**src/rtl/uart_tx_fifo_pkg.sv**
```systemverilog
// uart_tx_fifo_pkg
//   Shared definitions for the serial transmit path: drain FSM state
//   encoding, the serial-port address constants used by the MEM stage,
//   and a helper for the occupancy counter width.
package uart_tx_fifo_pkg;

  typedef enum logic [2:0] {
    ST_IDLE      = 3'd0,
    ST_REQ       = 3'd1,
    ST_SETUP     = 3'd2,
    ST_STROBE    = 3'd3,
    ST_HOLD      = 3'd4,
    ST_WAIT_TBRE = 3'd5,
    ST_WAIT_TSRE = 3'd6
  } utx_state_t;

  // Serial-port addresses decoded by the MEM stage.
  localparam logic [15:0] SERIAL_DATA_ADDR  = 16'hBF00;
  localparam logic [15:0] SERIAL_STATE_ADDR = 16'hBF01;
  // Bit of the state word that carries the writeable flag.
  localparam int unsigned SERIAL_WRITEABLE_BIT = 0;

  // Occupancy needs one more bit than the pointers so DEPTH itself fits.
  function automatic int unsigned count_width(input int unsigned depth);
    return $clog2(depth) + 1;
  endfunction

endpackage

```
**src/rtl/uart_tx_fifo_if.sv**
```systemverilog
// uart_tx_fifo_if
//   Groups the MEM-stage write port, queue status and the UART chip / ram1
//   bus handshake of uart_tx_fifo.
//   slave  : the transmit queue (samples utxi_*, drives utxo_*)
//   master : the surrounding MEM stage / board (drives utxi_*, samples utxo_*)
interface uart_tx_fifo_if
  import uart_tx_fifo_pkg::*;
#(
  parameter int unsigned DEPTH = 8
) ();

  logic                            utxi_wrn;
  logic [15:0]                     utxi_data;
  logic                            utxo_writeable;
  logic [count_width(DEPTH)-1:0]   utxo_count;
  logic                            utxo_overflow;
  logic                            utxo_bus_req;
  logic                            utxi_bus_busy;
  logic                            utxo_data_oe;
  logic [7:0]                      utxo_uart_data;
  logic                            utxo_uart_wrn;
  logic                            utxi_uart_tbre;
  logic                            utxi_uart_tsre;

  modport slave (
    input  utxi_wrn, utxi_data, utxi_bus_busy, utxi_uart_tbre, utxi_uart_tsre,
    output utxo_writeable, utxo_count, utxo_overflow, utxo_bus_req,
           utxo_data_oe, utxo_uart_data, utxo_uart_wrn
  );

  modport master (
    output utxi_wrn, utxi_data, utxi_bus_busy, utxi_uart_tbre, utxi_uart_tsre,
    input  utxo_writeable, utxo_count, utxo_overflow, utxo_bus_req,
           utxo_data_oe, utxo_uart_data, utxo_uart_wrn
  );

endinterface

```
**src/rtl/uart_tx_fifo_sync_fifo.sv**
```systemverilog
// sync_fifo
//   Circular-buffer FIFO with a separate occupancy counter so full and empty
//   are unambiguous. A push while full is accepted only when a pop happens in
//   the same cycle (the pop frees the slot first).
//   clk, rst_n   : clock, synchronous active-low reset
//   push, wdata  : write request and data
//   pop, rdata   : read request; rdata shows the head entry combinationally
//   count        : occupancy 0..DEPTH
//   full, empty  : derived from count
module sync_fifo #(
  parameter int unsigned WIDTH = 8,
  parameter int unsigned DEPTH = 8
) (
  input  logic                     clk,
  input  logic                     rst_n,
  input  logic                     push,
  input  logic [WIDTH-1:0]         wdata,
  input  logic                     pop,
  output logic [WIDTH-1:0]         rdata,
  output logic [$clog2(DEPTH):0]   count,
  output logic                     full,
  output logic                     empty
);

  localparam int unsigned AW = $clog2(DEPTH);

  logic [WIDTH-1:0] mem [DEPTH];
  logic [AW-1:0]    head;
  logic [AW-1:0]    tail;
  logic             do_push;
  logic             do_pop;

  assign full    = (count == (AW+1)'(DEPTH));
  assign empty   = (count == '0);
  assign do_pop  = pop && !empty;
  assign do_push = push && (!full || do_pop);
  assign rdata   = mem[head];

  always_ff @(posedge clk) begin
    if (do_push) begin
      mem[tail] <= wdata;
    end
  end

  always_ff @(posedge clk) begin
    if (!rst_n) begin
      head  <= '0;
      tail  <= '0;
      count <= '0;
    end else begin
      if (do_push) begin
        tail <= tail + 1'b1;
      end
      if (do_pop) begin
        head <= head + 1'b1;
      end
      case ({do_push, do_pop})
        2'b10:   count <= count + 1'b1;
        2'b01:   count <= count - 1'b1;
        default: count <= count;
      endcase
    end
  end

endmodule

```
**src/rtl/uart_tx_fifo.sv**
```systemverilog
// uart_tx_fifo
//   Byte-wide transmit queue between the MEM stage and the external UART.
//   MEM-stage writes are edge-detected so a stalled store pushes once; bytes
//   are drained to the UART with the wrn/tbre/tsre handshake after the ram1
//   data bus has been granted.
//   utxi_clk, utxi_rst : clock, synchronous active-low reset
//   utx (slave)        : MEM write port, queue status, bus request/grant,
//                        UART data/strobe/status
module uart_tx_fifo
  import uart_tx_fifo_pkg::*;
#(
  parameter int unsigned DEPTH    = 8,
  parameter int unsigned WR_PULSE = 4
) (
  input  logic          utxi_clk,
  input  logic          utxi_rst,
  uart_tx_fifo_if.slave utx
);

  localparam int unsigned CW = count_width(DEPTH);
  localparam int unsigned PW = (WR_PULSE > 1) ? $clog2(WR_PULSE) : 1;

  logic          wrn_hist;
  logic          push;
  logic          pop;
  logic          fifo_full;
  logic          fifo_empty;
  logic [7:0]    fifo_rdata;
  logic [CW-1:0] fifo_count;
  logic [7:0]    unused_data_hi;

  utx_state_t    state;
  logic [PW-1:0] pulse_cnt;
  logic          overflow;
  logic          bus_req;
  logic          data_oe;
  logic          uart_wrn;
  logic [7:0]    uart_data;

  assign unused_data_hi = utx.utxi_data[15:8];

  // One push per falling edge of the request, however long it stays low.
  assign push = wrn_hist && !utx.utxi_wrn;
  assign pop  = (state == ST_REQ) && !utx.utxi_bus_busy;

  sync_fifo #(
    .WIDTH (8),
    .DEPTH (DEPTH)
  ) u_fifo (
    .clk   (utxi_clk),
    .rst_n (utxi_rst),
    .push  (push),
    .wdata (utx.utxi_data[7:0]),
    .pop   (pop),
    .rdata (fifo_rdata),
    .count (fifo_count),
    .full  (fifo_full),
    .empty (fifo_empty)
  );

  always_ff @(posedge utxi_clk) begin
    if (!utxi_rst) begin
      wrn_hist <= 1'b1;
      overflow <= 1'b0;
    end else begin
      wrn_hist <= utx.utxi_wrn;
      if (push && fifo_full && !pop) begin
        overflow <= 1'b1;
      end
    end
  end

  // Outputs are registered alongside the state, so each is loaded on the
  // transition into the state where it must hold its new value.
  always_ff @(posedge utxi_clk) begin
    if (!utxi_rst) begin
      state     <= ST_IDLE;
      pulse_cnt <= '0;
      bus_req   <= 1'b0;
      data_oe   <= 1'b0;
      uart_wrn  <= 1'b1;
      uart_data <= '0;
    end else begin
      case (state)
        ST_IDLE: begin
          if (!fifo_empty) begin
            state   <= ST_REQ;
            bus_req <= 1'b1;
          end
        end
        ST_REQ: begin
          if (!utx.utxi_bus_busy) begin
            state     <= ST_SETUP;
            uart_data <= fifo_rdata;
            data_oe   <= 1'b1;
          end
        end
        ST_SETUP: begin
          state     <= ST_STROBE;
          uart_wrn  <= 1'b0;
          pulse_cnt <= PW'(WR_PULSE - 1);
        end
        ST_STROBE: begin
          if (pulse_cnt == '0) begin
            state    <= ST_HOLD;
            uart_wrn <= 1'b1;
          end else begin
            pulse_cnt <= pulse_cnt - 1'b1;
          end
        end
        ST_HOLD: begin
          state   <= ST_WAIT_TBRE;
          data_oe <= 1'b0;
          bus_req <= 1'b0;
        end
        ST_WAIT_TBRE: begin
          if (utx.utxi_uart_tbre) begin
            state <= ST_WAIT_TSRE;
          end
        end
        ST_WAIT_TSRE: begin
          if (utx.utxi_uart_tsre) begin
            state <= ST_IDLE;
          end
        end
        default: begin
          state    <= ST_IDLE;
          bus_req  <= 1'b0;
          data_oe  <= 1'b0;
          uart_wrn <= 1'b1;
        end
      endcase
    end
  end

  assign utx.utxo_writeable = !fifo_full;
  assign utx.utxo_count     = fifo_count;
  assign utx.utxo_overflow  = overflow;
  assign utx.utxo_bus_req   = bus_req;
  assign utx.utxo_data_oe   = data_oe;
  assign utx.utxo_uart_data = uart_data;
  assign utx.utxo_uart_wrn  = uart_wrn;

endmodule

```
**src/flat_wrapper.sv**
```systemverilog
// flat-port wrapper written by rule: the top's interface ports become plain ports
module uart_tx_fifo_flat import uart_tx_fifo_pkg::*;
#(
  parameter int unsigned DEPTH    = 8,
  parameter int unsigned WR_PULSE = 4
)
  (utxi_clk, utxi_rst, utx_utxi_wrn, utx_utxi_data, utx_utxi_bus_busy, utx_utxi_uart_tbre, utx_utxi_uart_tsre, utx_utxo_writeable, utx_utxo_count, utx_utxo_overflow, utx_utxo_bus_req, utx_utxo_data_oe, utx_utxo_uart_data, utx_utxo_uart_wrn);
  uart_tx_fifo_if #(.DEPTH(DEPTH)) utx_i ();
  input  logic utxi_clk;
  input  logic utxi_rst;
  input wire logic [$bits(utx_i.utxi_wrn)-1:0] utx_utxi_wrn;
  input wire logic [$bits(utx_i.utxi_data)-1:0] utx_utxi_data;
  input wire logic [$bits(utx_i.utxi_bus_busy)-1:0] utx_utxi_bus_busy;
  input wire logic [$bits(utx_i.utxi_uart_tbre)-1:0] utx_utxi_uart_tbre;
  input wire logic [$bits(utx_i.utxi_uart_tsre)-1:0] utx_utxi_uart_tsre;
  output wire logic [$bits(utx_i.utxo_writeable)-1:0] utx_utxo_writeable;
  output wire logic [$bits(utx_i.utxo_count)-1:0] utx_utxo_count;
  output wire logic [$bits(utx_i.utxo_overflow)-1:0] utx_utxo_overflow;
  output wire logic [$bits(utx_i.utxo_bus_req)-1:0] utx_utxo_bus_req;
  output wire logic [$bits(utx_i.utxo_data_oe)-1:0] utx_utxo_data_oe;
  output wire logic [$bits(utx_i.utxo_uart_data)-1:0] utx_utxo_uart_data;
  output wire logic [$bits(utx_i.utxo_uart_wrn)-1:0] utx_utxo_uart_wrn;
  assign utx_i.utxi_wrn = utx_utxi_wrn;
  assign utx_i.utxi_data = utx_utxi_data;
  assign utx_i.utxi_bus_busy = utx_utxi_bus_busy;
  assign utx_i.utxi_uart_tbre = utx_utxi_uart_tbre;
  assign utx_i.utxi_uart_tsre = utx_utxi_uart_tsre;
  assign utx_utxo_writeable = utx_i.utxo_writeable;
  assign utx_utxo_count = utx_i.utxo_count;
  assign utx_utxo_overflow = utx_i.utxo_overflow;
  assign utx_utxo_bus_req = utx_i.utxo_bus_req;
  assign utx_utxo_data_oe = utx_i.utxo_data_oe;
  assign utx_utxo_uart_data = utx_i.utxo_uart_data;
  assign utx_utxo_uart_wrn = utx_i.utxo_uart_wrn;
  uart_tx_fifo #(.DEPTH(DEPTH), .WR_PULSE(WR_PULSE)) u_core (.utxi_clk(utxi_clk), .utxi_rst(utxi_rst), .utx(utx_i));
endmodule
```
**config.mk**
```make
export PLATFORM = asap7
export DESIGN_NAME = uart_tx_fifo_flat
export DESIGN_NICKNAME = d
export VERILOG_FILES = /design/src/rtl/uart_tx_fifo_pkg.sv /design/src/rtl/uart_tx_fifo_if.sv /design/src/rtl/uart_tx_fifo_sync_fifo.sv /design/src/rtl/uart_tx_fifo.sv /design/src/flat_wrapper.sv
export SDC_FILE = /design/constraint.sdc
export NUM_CORES = 1
export LEC_CHECK = 0
export BUFFER_PORTS_ARGS = -buffer_cell BUFx2_ASAP7_75t_R
export CAP_MARGIN = 20
export CORE_MARGIN = 1
export CORE_UTILIZATION = 40
export CORNER = WC
export DETAILED_ROUTE_END_ITERATION = 8
export GPL_ROUTABILITY_DRIVEN = 0
export PLACE_DENSITY = 0.65
export SYNTH_ARGS = -nofsm -noshare
export SYNTH_HDL_FRONTEND = slang
export SYNTH_SLANG_ARGS = --single-unit
```
**constraint.sdc**
```tcl
# times in ps, capacitances in fF
create_clock -name utxi_clk -period 445 [get_ports utxi_clk]
set_input_delay 89 -clock utxi_clk [delete_from_list [all_inputs] [get_ports utxi_clk]]
set_output_delay 89 -clock utxi_clk [all_outputs]
set_load 2 [all_outputs]
```
==> results of run 1 <==
-- registers in the layout, summed over array words and instances, names as in the netlist --
name / count
u_core.pulse_cnt: 2
u_core.state: 3
u_core.u_fifo.count: 4
u_core.u_fifo.head: 3
u_core.u_fifo.mem: 64
u_core.u_fifo.tail: 3
u_core.utx.utxo_bus_req: 1
u_core.utx.utxo_data_oe: 1
u_core.utx.utxo_overflow: 1
u_core.utx.utxo_uart_data: 8
u_core.utx.utxo_uart_wrn: 1
u_core.wrn_hist: 1
-- worst reg2reg max path: stages (launching register included) --
cell,delay (ps)
DFFHQNx1_ASAP7_75t_R,88
BUFx3_ASAP7_75t_R,35
AND4x2_ASAP7_75t_R,28
OR5x1_ASAP7_75t_R,80
NOR2x2_ASAP7_75t_R,26
FAx1_ASAP7_75t_R,39
AND3x1_ASAP7_75t_R,38
OA21x2_ASAP7_75t_R,25
AO221x1_ASAP7_75t_R,46
OR3x1_ASAP7_75t_R,42
-- layout make-up --
cell class / count / area (sq um) / share of cell area
sequential: 92 / 26.9 / 0.378
multi-input combinational: 325 / 32.8 / 0.461
tap: 94 / 2.74 / 0.0386
inverter: 66 / 2.97 / 0.0419
clock buffer: 14 / 1.41 / 0.0199
timing repair buffer: 54 / 4.24 / 0.0597
clock inverter: 1 / 0.0729 / 0.00103
-- metal layers --
| layer | vias to the layer above | wire length [microns] |
|---|---|---|
| M1 | 1781 | - |
| M2 | 2407 | 500 |
| M3 | 164 | 597 |
| M4 | 41 | 68 |
| M5 | 0 | 42 |
| M6 | 0 | 0 |
| M7 | - | 0 |
-- per-stage QoR --
stage / total power (uW) / cells / TNS, ps
2_1_floorplan: 448 / 516 / -25.2
3_3_place_gp: 468 / 628 / 0
3_5_place_dp: 472 / 628 / 0
4_1_cts: 571 / 646 / 0
5_1_grt: 589 / 646 / -16.0
6_report: 568 / 646 / -0.00300
-- path summary, 6_finish.rpt --
path / end / slack (ps)
setup / recovery: u_core.u_fifo.count[2] / -0.003
hold / removal: u_core.wrn_hist / 32
setup reg to reg: u_core.u_fifo.count[2] / -0.003
hold reg to reg: u_core.u_fifo.mem[7][4] / 98
-- repair_timing --
item / in CTS / in global routing
resized for setup: 2 / 1
endpoints found under the setup margin: 1 / 2
setup buffers: 3 / 0
pin swaps: 2 / 0
-- power groups by stage --
stage	clock, uW	sequential, uW	combinational [uW]
floorplan	0	287	161
global placement	0	290	178
detailed placement	0	291	181
CTS	105	283	183
global route	110	285	193
finish	102	283	183
-- Yosys cell counts, drive strengths merged --
| cell type | instances | area, sq um |
|---|---|---|
| OR2 | 5 | 0.437 |
| AO221 | 2 | 0.292 |
| DFFHQN | 92 | 26.8 |
| OAI21 | 5 | 0.583 |
| AOI21 | 1 | 0.117 |
| AND5 | 1 | 0.117 |
| NOR2 | 14 | 1.22 |
| AO211 | 7 | 1.63 |
| XNOR2 | 3 | 0.496 |
| AND2 | 12 | 1.11 |
| OR3 | 13 | 1.14 |
| AO32 | 2 | 0.233 |
| OA211 | 39 | 4.55 |
| OR5 | 1 | 0.117 |
| AND4 | 4 | 0.423 |
| AND3 | 22 | 1.92 |
| OR4 | 10 | 1.02 |
| BUF | 33 | 3.00 |
| FA | 1 | 0.204 |
| OA21 | 62 | 6.33 |
| AO21 | 25 | 2.19 |
| AOI211 | 2 | 0.350 |
| INV | 66 | 2.97 |
| NAND2 | 94 | 8.22 |
-- cell families (layout without fill, tap and decap cells) --
| family | count (synthesis) | in the layout | share of synthesized area |
|---|---|---|---|
| DFF | 92 | 92 | 0.410 |
| AOI/OAI and AO/OA | 145 | 145 | 0.248 |
| xor gates and xnor gates | 3 | 3 | 0.00757 |
| buffers and inverters | 99 | 135 | 0.0913 |
| and+or+nand+nor | 176 | 176 | 0.240 |
| adders and majority gates | 1 | 1 | 0.00312 |
==> metrics.md, run 1 <==
| Metric | Value |
|---|---|
| Number of nets in the finished design | 571 |
| Post-Route Skew | 6.23 ps |
| Slew of the pin with the lowest slew margin | 135 ps |
| Sequential fraction of design power | 0.498 |
| CTS Sinks | 92 |
| Fraction of the yosys area taken by sequential cells | 0.410 |
| GRT busiest layer | M2 |
| Via count of the first global-routing pass | 4189 |
| Status | finished, violations left |
| Syn nets | 539 |
| Combinational fraction of design power | 0.321 |
| Signed area change from the synthesized netlist to the final layout | 8.48% |
| Failing checks | negative setup slack |
| Count of cell types in the netlist | 33 |
| Total global routing track utilization | 0.0718 |
| Setup repair after global routing missed its margin | true |
| Type of element capturing the critical path | register |
| Total congestion overflow after global routing | 0 |
| Overall routed net length | 1210 microns |
| Net switching power figure | 170 uW |
| Share of the cycle needed by the critical path after routing | 1.00 |
| Mapped cell area | 65.5 sq um |
| DRC violation count after routing | 0 |
| Total number of vias | 4393 |
| Depth of the most critical reg-to-reg path | 9 |
| Max transition margin | 0.578 |
| Worst endpoint data arrival time | 540 ps |
| Launching element type of the critical path | register |
| Routed wire length per instance | 1.87 microns |
| Ratio of cells with drive above 1 in the final layout | 0.366 |
| P_int | 397 uW |
| Count of final max-slew check failures | 0 |
| Post-synthesis instance total | 516 |
| Die area | 219 sq um |
| N_diodes | 0 |
| TritonCTS clock tree | built |
| Min-delay worst type | input pin to register |
| Core utilization of the finished layout | 0.439 |
| Global-route M3 utilization | 0.146 |
| Worst endpoint required time | 540 ps |
| Crit Path Category | register to register |
| Starting density of the core | 0.405 |
| Clk network pwr share | 0.181 |
| Count of TritonRoute iterations in the first routing pass | 3 |
| Clock Root Buffer | BUFx4_ASAP7_75t_R |
| Buffer levels on the longest clock path | 2 |
| I/O pins | 39 |
| DIE HEIGHT | 14.8 microns |
| Leakage power figure | 0.849 uW |
| Worst Setup SP | u_core.u_fifo.count[2] |
| Global routing usage on M4 | 0.0177 |
| Cells along the critical path | BUFx3, AND4x2, OR5x1, NOR2x2, FAx1, AND3x1, OA21x2, AO221x1, OR3x1 |
| CP max stage cell | DFFHQNx1_ASAP7_75t_R |
| CP Depth | 9 |
| Total power divided by cell area | 7990 nW/um^2 |
| Mean Syn Cell Area | 0.127 sq um |
| Hold-fix buffers, CTS | 0 |
| Count of endpoints failing setup in the final report | 1 |
| Worst path top cell family by delay | simple AND/OR/NAND/NOR gates |
| Critical hold path startpoint | utx_utxi_wrn |
| Later-pin clock latency in the skew report | 95 ps |
| Remaining antenna violation count | 0 |
| Peak fanout along the critical path | 3 |
| DR vias/cell | 6.80 |
| Synthesized flop and latch total | 92 |
| Fmax achieved | 2250 MHz |
| Die X-Extent | 14.8 microns |
| Yosys warning total | 1 |
| IR drop worst, VDD | 1.89 mV |
| Worst path buffer plus inverter count | 1 |
| H-tree Lvls | 3 |
| Fin area | 71.1 sq um |
| Post-placement cell area | 69.3 sq um |
| Global-route wire length before repair | 1970 microns |
| Count of buffers inserted at the top-level ports | 30 |
| Biggest cell delay along the critical path | 88 ps |
| Final hold viol count | 0 |
| Number of DRC markers in iteration 0 | 124 |
| Min cycle time layout | 445 ps |
| Clk pin slew, worst setup/hold paths | 36 ps |
| Total clock buffers created by CTS | 9 |
| Post-layout worst setup margin | -0.00300 ps |
| Count of fill cells added during filler insertion | 823 |
| Commonest non-fill, non-tap cell in the layout | NAND2x1_ASAP7_75t_R |
| Reg2Reg Launch Point | u_core.u_fifo.count[2] |
| GR Util M2 | 0.157 |
| Post-place setup slack | 7.99 ps |
| Number of max-cap violations | 0 |
| Cells on Worst Hold Path | 2 |
| Row count | 47 |
| Switching share of total power | 0.299 |
| Detailed placer's ending HPWL | 844 microns |
| Largest net degree at the start of global routing | 26 |
| Final Hold Slack | 31.8 ps |
| Commonest cells after routing, fill and taps aside | 94 x NAND2x1_ASAP7_75t_R, 91 x DFFHQNx1_ASAP7_75t_R, 63 x INVx1_ASAP7_75t_R |
| Core box area | 162 sq um |
No activity file was read; power rests on OpenSTA's default activity.
==> inputs of run 2 (changes only) <==
--- a/config.mk
+++ b/config.mk
@@ -8,11 +8,12 @@
 export BUFFER_PORTS_ARGS = -buffer_cell BUFx2_ASAP7_75t_R
 export CAP_MARGIN = 20
 export CORE_MARGIN = 1
-export CORE_UTILIZATION = 40
+export CORE_UTILIZATION = 45
 export CORNER = WC
 export DETAILED_ROUTE_END_ITERATION = 8
 export GPL_ROUTABILITY_DRIVEN = 0
-export PLACE_DENSITY = 0.65
+export MAX_ROUTING_LAYER = M5
+export PLACE_DENSITY = 0.71
 export SYNTH_ARGS = -nofsm -noshare
 export SYNTH_HDL_FRONTEND = slang
 export SYNTH_SLANG_ARGS = --single-unit
==> run 2 against run 1 <==
Compared with the run above:
- the flow now finishes without violations
- clock skew is 1.4 ps higher
- worst setup slack gained 15 ps
- sequential share of layout area about the same
- fmax rose by 3.4%
- final area hardly changed
- combinational power about the same
- core utilization increased by 5.9 points
- via count is 0.84% lower
- die area is 9.6% lower
- clock power up 6%
- power is 0.84% higher
- critical path type is now register to output port
- largest cell class unchanged
==> metrics.md, run 2 (synthesis gave the netlist of run 1 again) <==
| Metric | Value |
|---|---|
| Status | finished clean (was finished, violations left) |
| Detailed placer's ending HPWL | 784 microns (was 844 microns) |
| TritonCTS clock tree | built (unchanged) |
| Cells along the critical path | BUFx2, AND3x1, AND2x4, INVx4, BUFx2 (was BUFx3, AND4x2, OR5x1, NOR2x2, FAx1, AND3x1, OA21x2, AO221x1, OR3x1) |
| Number of max-cap violations | 0 (unchanged) |
| Signed area change from the synthesized netlist to the final layout | 8.44% (was 8.48%) |
| Peak fanout along the critical path | 4 (was 3) |
| Total global routing track utilization | 0.0973 (was 0.0718) |
| Most used cell along the critical path | BUFx2_ASAP7_75t_R |
| Total congestion overflow after global routing | 0 (unchanged) |
| Max reg flops | 64 (unchanged) |
| Number of nets in the finished design | 570 (was 571) |
| M2 layer wirelength in the final routing | 500 microns (unchanged) |
| Reg2Reg Launch Point | u_core.u_fifo.count[0] (was u_core.u_fifo.count[2]) |
| Fmax achieved | 2320 MHz (was 2250 MHz) |
| Count of fill cells added during filler insertion | 696 (was 823) |
| Count of TritonRoute iterations in the first routing pass | 4 (was 3) |
| N_diodes | 0 (unchanged) |
| Overall routed net length | 1170 microns (was 1210 microns) |
| Register area | 26.9 sq um (unchanged) |
| Count of endpoints failing setup in the final report | 0 (was 1) |
| Worst path top cell family by delay | flip-flops (was simple AND/OR/NAND/NOR gates) |
| DR vias/cell | 6.81 (was 6.80) |
| Total power divided by cell area | 8060 nW/um^2 (was 7990 nW/um^2) |
| Worst endpoint data arrival time | 341 ps (was 540 ps) |
| Post-Route Skew | 7.62 ps (was 6.23 ps) |
| Total clock buffers created by CTS | 9 (unchanged) |
| Share of the cycle needed by the critical path after routing | 0.967 (was 1.00) |
| Min cycle time layout | 430 ps (was 445 ps) |
| Max transition margin | 0.453 (was 0.578) |
| Count of buffers inserted at the top-level ports | 30 (unchanged) |
| Biggest cell delay along the critical path | 88 ps (about the same) |
| Core box area | 142 sq um (was 162 sq um) |
| Row count | 44 (was 47) |
| Remaining antenna violation count | 0 (unchanged) |
| Worst path buffer plus inverter count | 3 (was 1) |
| Endpoint of the lowest-slack register-to-register path | u_core.u_fifo.count[2] (unchanged) |
| DIE HEIGHT | 14.1 microns (was 14.8 microns) |
| CP max stage cell | DFFHQNx1_ASAP7_75t_R (unchanged) |
| Depth of the most critical reg-to-reg path | 8 (was 9) |
| Leakage power figure | 0.846 uW (was 0.849 uW) |
| Setup repair after global routing missed its margin | false (was true) |
| Summed negative setup slack over all endpoints | 0 ps (was -0.00300 ps) |
| Worst R2R Setup Slack | 18 ps (was -0.003 ps) |
| Post-layout worst setup margin | 14.7 ps (was -0.00300 ps) |
| Post-place setup slack | 8.60 ps (was 7.99 ps) |
| Count of final max-slew check failures | 0 (unchanged) |
| Via count of the first global-routing pass | 4009 (was 4189) |
| Launching element type of the critical path | register (unchanged) |
| Routed wire length per instance | 1.83 microns (was 1.87 microns) |
| Die area | 198 sq um (was 219 sq um) |
| Wire length on M4 | 81 microns (was 68 microns) |
| Min-delay worst type | input pin to register (unchanged) |
| Buffer levels on the longest clock path | 2 (unchanged) |
| Ratio of cells with drive above 1 in the final layout | 0.366 (unchanged) |
| Largest net degree at the start of global routing | 67 (was 26) |
| Cells on Worst Hold Path | 2 (unchanged) |
| Critical hold path startpoint | utx_utxi_wrn (unchanged) |
| H-tree Lvls | 3 (unchanged) |
| DRC violation count after routing | 0 (unchanged) |
| M3 Routed Length | 545 microns (was 597 microns) |
| Largest Register | u_core.u_fifo.mem (unchanged) |
| Core utilization of the finished layout | 0.499 (was 0.439) |
| Total number of vias | 4356 (was 4393) |
| CTS Sinks | 92 (unchanged) |
| Slew of the pin with the lowest slew margin | 175 ps (was 135 ps) |
| Commonest non-fill, non-tap cell in the layout | NAND2x1_ASAP7_75t_R (unchanged) |
| Final hold viol count | 0 (unchanged) |
| IR drop worst, VDD | 2.07 mV (was 1.89 mV) |
| Type of element capturing the critical path | output port (was register) |
| Clk pin slew, worst setup/hold paths | 42 ps (was 36 ps) |
| Worst hold path endpoint | u_core.wrn_hist (unchanged) |
| I/O pins | 39 (unchanged) |
| Die X-Extent | 14.1 microns (was 14.8 microns) |
| Starting density of the core | 0.460 (was 0.405) |
| Clock Root Buffer | BUFx4_ASAP7_75t_R (unchanged) |
| Later-pin clock latency in the skew report | 97 ps (was 95 ps) |
| Commonest cells after routing, fill and taps aside | 94 x NAND2x1_ASAP7_75t_R, 91 x DFFHQNx1_ASAP7_75t_R, 63 x INVx1_ASAP7_75t_R (unchanged) |
| Area taken by multi-input logic gates | 32.8 sq um (unchanged) |
| Number of DRC markers in iteration 0 | 115 (was 124) |
| Global-route wire length before repair | 1890 microns (was 1970 microns) |
| Worst endpoint required time | 356 ps (was 540 ps) |
| Crit Path Category | register to output port (was register to register) |
## run 2: metal layers
layer,track usage,part of all wire,up-vias
M1,-,-,1780
M2,0.175,0.43,2333
M3,0.144,0.47,204
M4,0.0198,0.069,39
M5,0.0260,0.035,0
M6,-,0,0
M7,-,0,-
## run 2: worst max-delay path by stage
stage,startpoint,to,slack (ps),cells past startpoint
5_1_grt,u_core.u_fifo.count[1],utx_utxo_writeable,0.2,5
6_report,u_core.u_fifo.count[1],utx_utxo_writeable,15,5
3_5_place_dp,utx_utxi_bus_busy,u_core.u_fifo.count[2],9,8
4_1_cts,u_core.u_fifo.count[0],utx_utxo_writeable,6,5
3_3_place_gp,utx_utxi_bus_busy,u_core.u_fifo.count[2],10,8
2_1_floorplan,u_core.u_fifo.count[0],u_core.u_fifo.count[2],-25,10
## run 2: repair_timing
item | 4_1_cts | 5_1_grt
setup buffers | 1 | 5
hold buffers | 0 | 0
resized for setup | 1 | 1
endpoints found under the hold margin | 0 | 0
endpoints found under the setup margin | 1 | 14
pin swaps | 0 | 2
## run 2: cell type report
type	count	share of cell area
multi-input combinational	325	0.461
inverter	66	0.0419
tap	88	0.0361
sequential	92	0.378
timing repair buffer	53	0.0573
clock buffer	10	0.0146
clock inverter	6	0.0109
## run 2: where the power goes
part	switching, uW	internal [uW]
Sequential	27.5	255
Combinational	81.4	99.8
Clock	70.0	38.3
Total	179	393
## run 2: stage by stage
step,std cells,power [uW],hold slack (ps),instance area (sq um)
CTS,635,572,29.2,70.6
detailed placement,618,470,97.2,68.7
global route,640,592,25.3,71.0
finish,640,573,31.1,71.0
global placement,618,467,97.3,68.7
floorplan,516,448,95.1,65.6
==> inputs of run 3 (changes only) <==
--- a/config.mk
+++ b/config.mk
@@ -13,7 +13,7 @@
 export DETAILED_ROUTE_END_ITERATION = 8
 export GPL_ROUTABILITY_DRIVEN = 0
 export MAX_ROUTING_LAYER = M5
-export PLACE_DENSITY = 0.71
+export PLACE_DENSITY = 0.67
 export SYNTH_ARGS = -nofsm -noshare
 export SYNTH_HDL_FRONTEND = slang
 export SYNTH_SLANG_ARGS = --single-unit
==> constraint.sdc (replaced) <==
# times in ps, capacitances in fF
create_clock -name utxi_clk -period 483 [get_ports utxi_clk]
set_input_delay 96.6 -clock utxi_clk [delete_from_list [all_inputs] [get_ports utxi_clk]]
set_output_delay 96.6 -clock utxi_clk [all_outputs]
set_load 2 [all_outputs]
==> run 3 against run 2 <==
Compared with the run above:
- sequential share of layout area down 0.21 points
- global-route usage is 0.15 points higher
- critical path depth is the same
- sequential power shrank 8.1%
- highest routed layer unchanged
- hold slack better by 4.8 ps
- register-to-register slack gained 9 ps
- largest cell class unchanged
- largest power group unchanged
- final area up 0.55%
- cell count decreased by 1.3%
- worst setup slack better by 1.7 ps
==> metrics.md, run 3 (synthesis gave the netlist of run 1 again) <==
| Metric | Value |
|---|---|
| Status | finished clean (unchanged) |
| Detailed placer's ending HPWL | 784 microns (about the same) |
| DRC violation count after routing | 0 (unchanged) |
| TritonCTS clock tree | built (unchanged) |
| Worst path top cell family by delay | buffers and inverters (was flip-flops) |
| Largest net degree at the start of global routing | 32 (was 67) |
| Number of DRC markers in iteration 0 | 91 (was 115) |
| Clock Root Buffer | BUFx4_ASAP7_75t_R (unchanged) |
| Final hold viol count | 0 (unchanged) |
| I/O pins | 39 (unchanged) |
| Total congestion overflow after global routing | 0 (unchanged) |
| Clk network pwr share | 0.247 (was 0.189) |
| Combinational fraction of design power | 0.291 (was 0.317) |
| Peak fanout along the critical path | 10 (was 4) |
| Slew of the pin with the lowest slew margin | 162 ps (was 175 ps) |
| Hold-fix buffers, CTS | 0 (unchanged) |
| H-tree Lvls | 3 (unchanged) |
| Count of final max-slew check failures | 0 (unchanged) |
| Post-Route Skew | 7.48 ps (was 7.62 ps) |
| Total power divided by cell area | 7890 nW/um^2 (was 8060 nW/um^2) |
| Leakage power figure | 0.853 uW (was 0.846 uW) |
| Sequential fraction of design power | 0.462 (was 0.493) |
| Highest metal layer with signal wires | M5 (unchanged) |
| Wire length on M4 | 66 microns (was 81 microns) |
| Worst endpoint data arrival time | 370 ps (was 341 ps) |
| CP max stage cell | DFFHQNx1_ASAP7_75t_R (unchanged) |
| M3 Routed Length | 572 microns (was 545 microns) |
| Total clock buffers created by CTS | 9 (unchanged) |
| Signed area change from the synthesized netlist to the final layout | 9.04% (was 8.44%) |
| N_diodes | 0 (unchanged) |
| Launching element type of the critical path | register (unchanged) |
| Crit Path Category | register to output port (unchanged) |
| Summed negative setup slack over all endpoints | 0 ps (unchanged) |
| Clk pin slew, worst setup/hold paths | 43 ps (was 42 ps) |
| Die area | 198 sq um (unchanged) |
| Fmax achieved | 2140 MHz |
| Share of the cycle needed by the critical path after routing | 0.966 |
| IR drop worst, VDD | 2.03 mV (was 2.07 mV) |
| Overall routed net length | 1200 microns (was 1170 microns) |
| Max reg flops | 64 (unchanged) |
| Global-route wire length before repair | 1890 microns (about the same) |
| Count of fill cells added during filler insertion | 730 (was 696) |
| Setup repair after global routing missed its margin | false (unchanged) |
| Count of endpoints failing setup in the final report | 0 (unchanged) |
| Routed wire length per instance | 1.89 microns (was 1.83 microns) |
| Count of TritonRoute iterations in the first routing pass | 3 (was 4) |
| Remaining antenna violation count | 0 (unchanged) |
| Later-pin clock latency in the skew report | 98 ps (was 97 ps) |
| M2 layer wirelength in the final routing | 522 microns (was 500 microns) |
| Starting density of the core | 0.460 (unchanged) |
| Biggest cell delay along the critical path | 92 ps (was 88 ps) |
| Cells along the critical path | BUFx3, AND3x1, AND2x4, INVx4, BUFx2 (was BUFx2, AND3x1, AND2x4, INVx4, BUFx2) |
| Buffer levels on the longest clock path | 2 (unchanged) |
| Commonest non-fill, non-tap cell in the layout | NAND2x1_ASAP7_75t_R (unchanged) |
| Commonest cells after routing, fill and taps aside | 94 x NAND2x1_ASAP7_75t_R, 91 x DFFHQNx1_ASAP7_75t_R, 63 x INVx1_ASAP7_75t_R (unchanged) |
| Ratio of cells with drive above 1 in the final layout | 0.355 (was 0.366) |
| Min-delay worst type | input pin to register (unchanged) |
| Total global routing track utilization | 0.0988 (was 0.0973) |
| CTS Sinks | 92 (unchanged) |
| DIE HEIGHT | 14.1 microns (unchanged) |
| Overall power consumption | 563 uW (was 573 uW) |
| Via count of the first global-routing pass | 3935 (was 4009) |
| Worst endpoint required time | 386 ps (was 356 ps) |
| Row count | 44 (unchanged) |
| Count of buffers inserted at the top-level ports | 30 (unchanged) |
| P_int | 395 uW (was 393 uW) |
| DR vias/cell | 6.93 (was 6.81) |
| Max transition margin | 0.492 (was 0.453) |
| Min cycle time layout | 467 ps |
| Switching share of total power | 0.297 (was 0.313) |
| Largest Register | u_core.u_fifo.mem (unchanged) |
| Number of max-cap violations | 0 (unchanged) |
| Net switching power figure | 167 uW (was 179 uW) |
| Total number of vias | 4378 (was 4356) |
| Number of nets in the finished design | 562 (was 570) |
| Die X-Extent | 14.1 microns (unchanged) |
| Type of element capturing the critical path | output port (unchanged) |
| Worst path buffer plus inverter count | 3 (unchanged) |
| Core box area | 142 sq um (unchanged) |
run 3: worst paths after layout:
kind	startpoint	end	slack, ps	cells past startpoint
worst max register to register	u_core.u_fifo.count[3]	u_core.u_fifo.count[2]	28	8
worst min register to register	u_core.u_fifo.mem[6][6]	u_core.u_fifo.mem[6][6]	97	2
worst min-delay path	utx_utxi_wrn	u_core.wrn_hist	36	2
worst max-delay path	u_core.u_fifo.count[2]	utx_utxo_writeable	16	5
run 3: timing repair:
action / in CTS / in global routing
endpoints found under the setup margin: 0 / 1
gates resized for setup: 0 / 2
setup buffers: 0 / 2
run 3: power groups by stage:
| stage | Sequential [uW] | Combinational (uW) | Clock [uW] |
|---|---|---|---|
| 6_report | 260 | 164 | 139 |
| 5_1_grt | 262 | 173 | 146 |
| 4_1_cts | 260 | 163 | 140 |
| 3_5_place_dp | 268 | 162 | 0 |
| 3_3_place_gp | 267 | 160 | 0 |
| 2_1_floorplan | 265 | 148 | 0 |
run 3: routing by layer:
| layer | global-route usage | vias up |
|---|---|---|
| M1 | - | 1764 |
| M2 | 0.181 | 2402 |
| M3 | 0.146 | 171 |
| M4 | 0.0180 | 41 |
| M5 | 0.0256 | 0 |
| M6 | - | 0 |
| M7 | - | - |
run 3: area by class of cell:
cell class / count / area [sq um] / share of cell area
clock buffers: 12 / 2.00 / 0.0280
clock inverters: 4 / 0.860 / 0.0120
inverters: 66 / 2.97 / 0.0416
multi-input cells: 325 / 32.7 / 0.458
flip-flops and latches: 92 / 26.9 / 0.376
well taps: 88 / 2.57 / 0.0359
repair buffers: 45 / 3.47 / 0.0486
run 3: stage by stage:
step	setup WS [ps]	utilization	instances	cell area (sq um)	hold WS (ps)
after global placement	36.4	0.480	614	68.4	97.2
final	16.5	0.502	632	71.4	35.9
after global routing	0.357	0.502	632	71.4	28.6
after detailed placement	30.8	0.480	614	68.4	97.1
after CTS	5.21	0.500	630	71.3	32.7
after floorplan	5.68	-	516	65.5	95.1
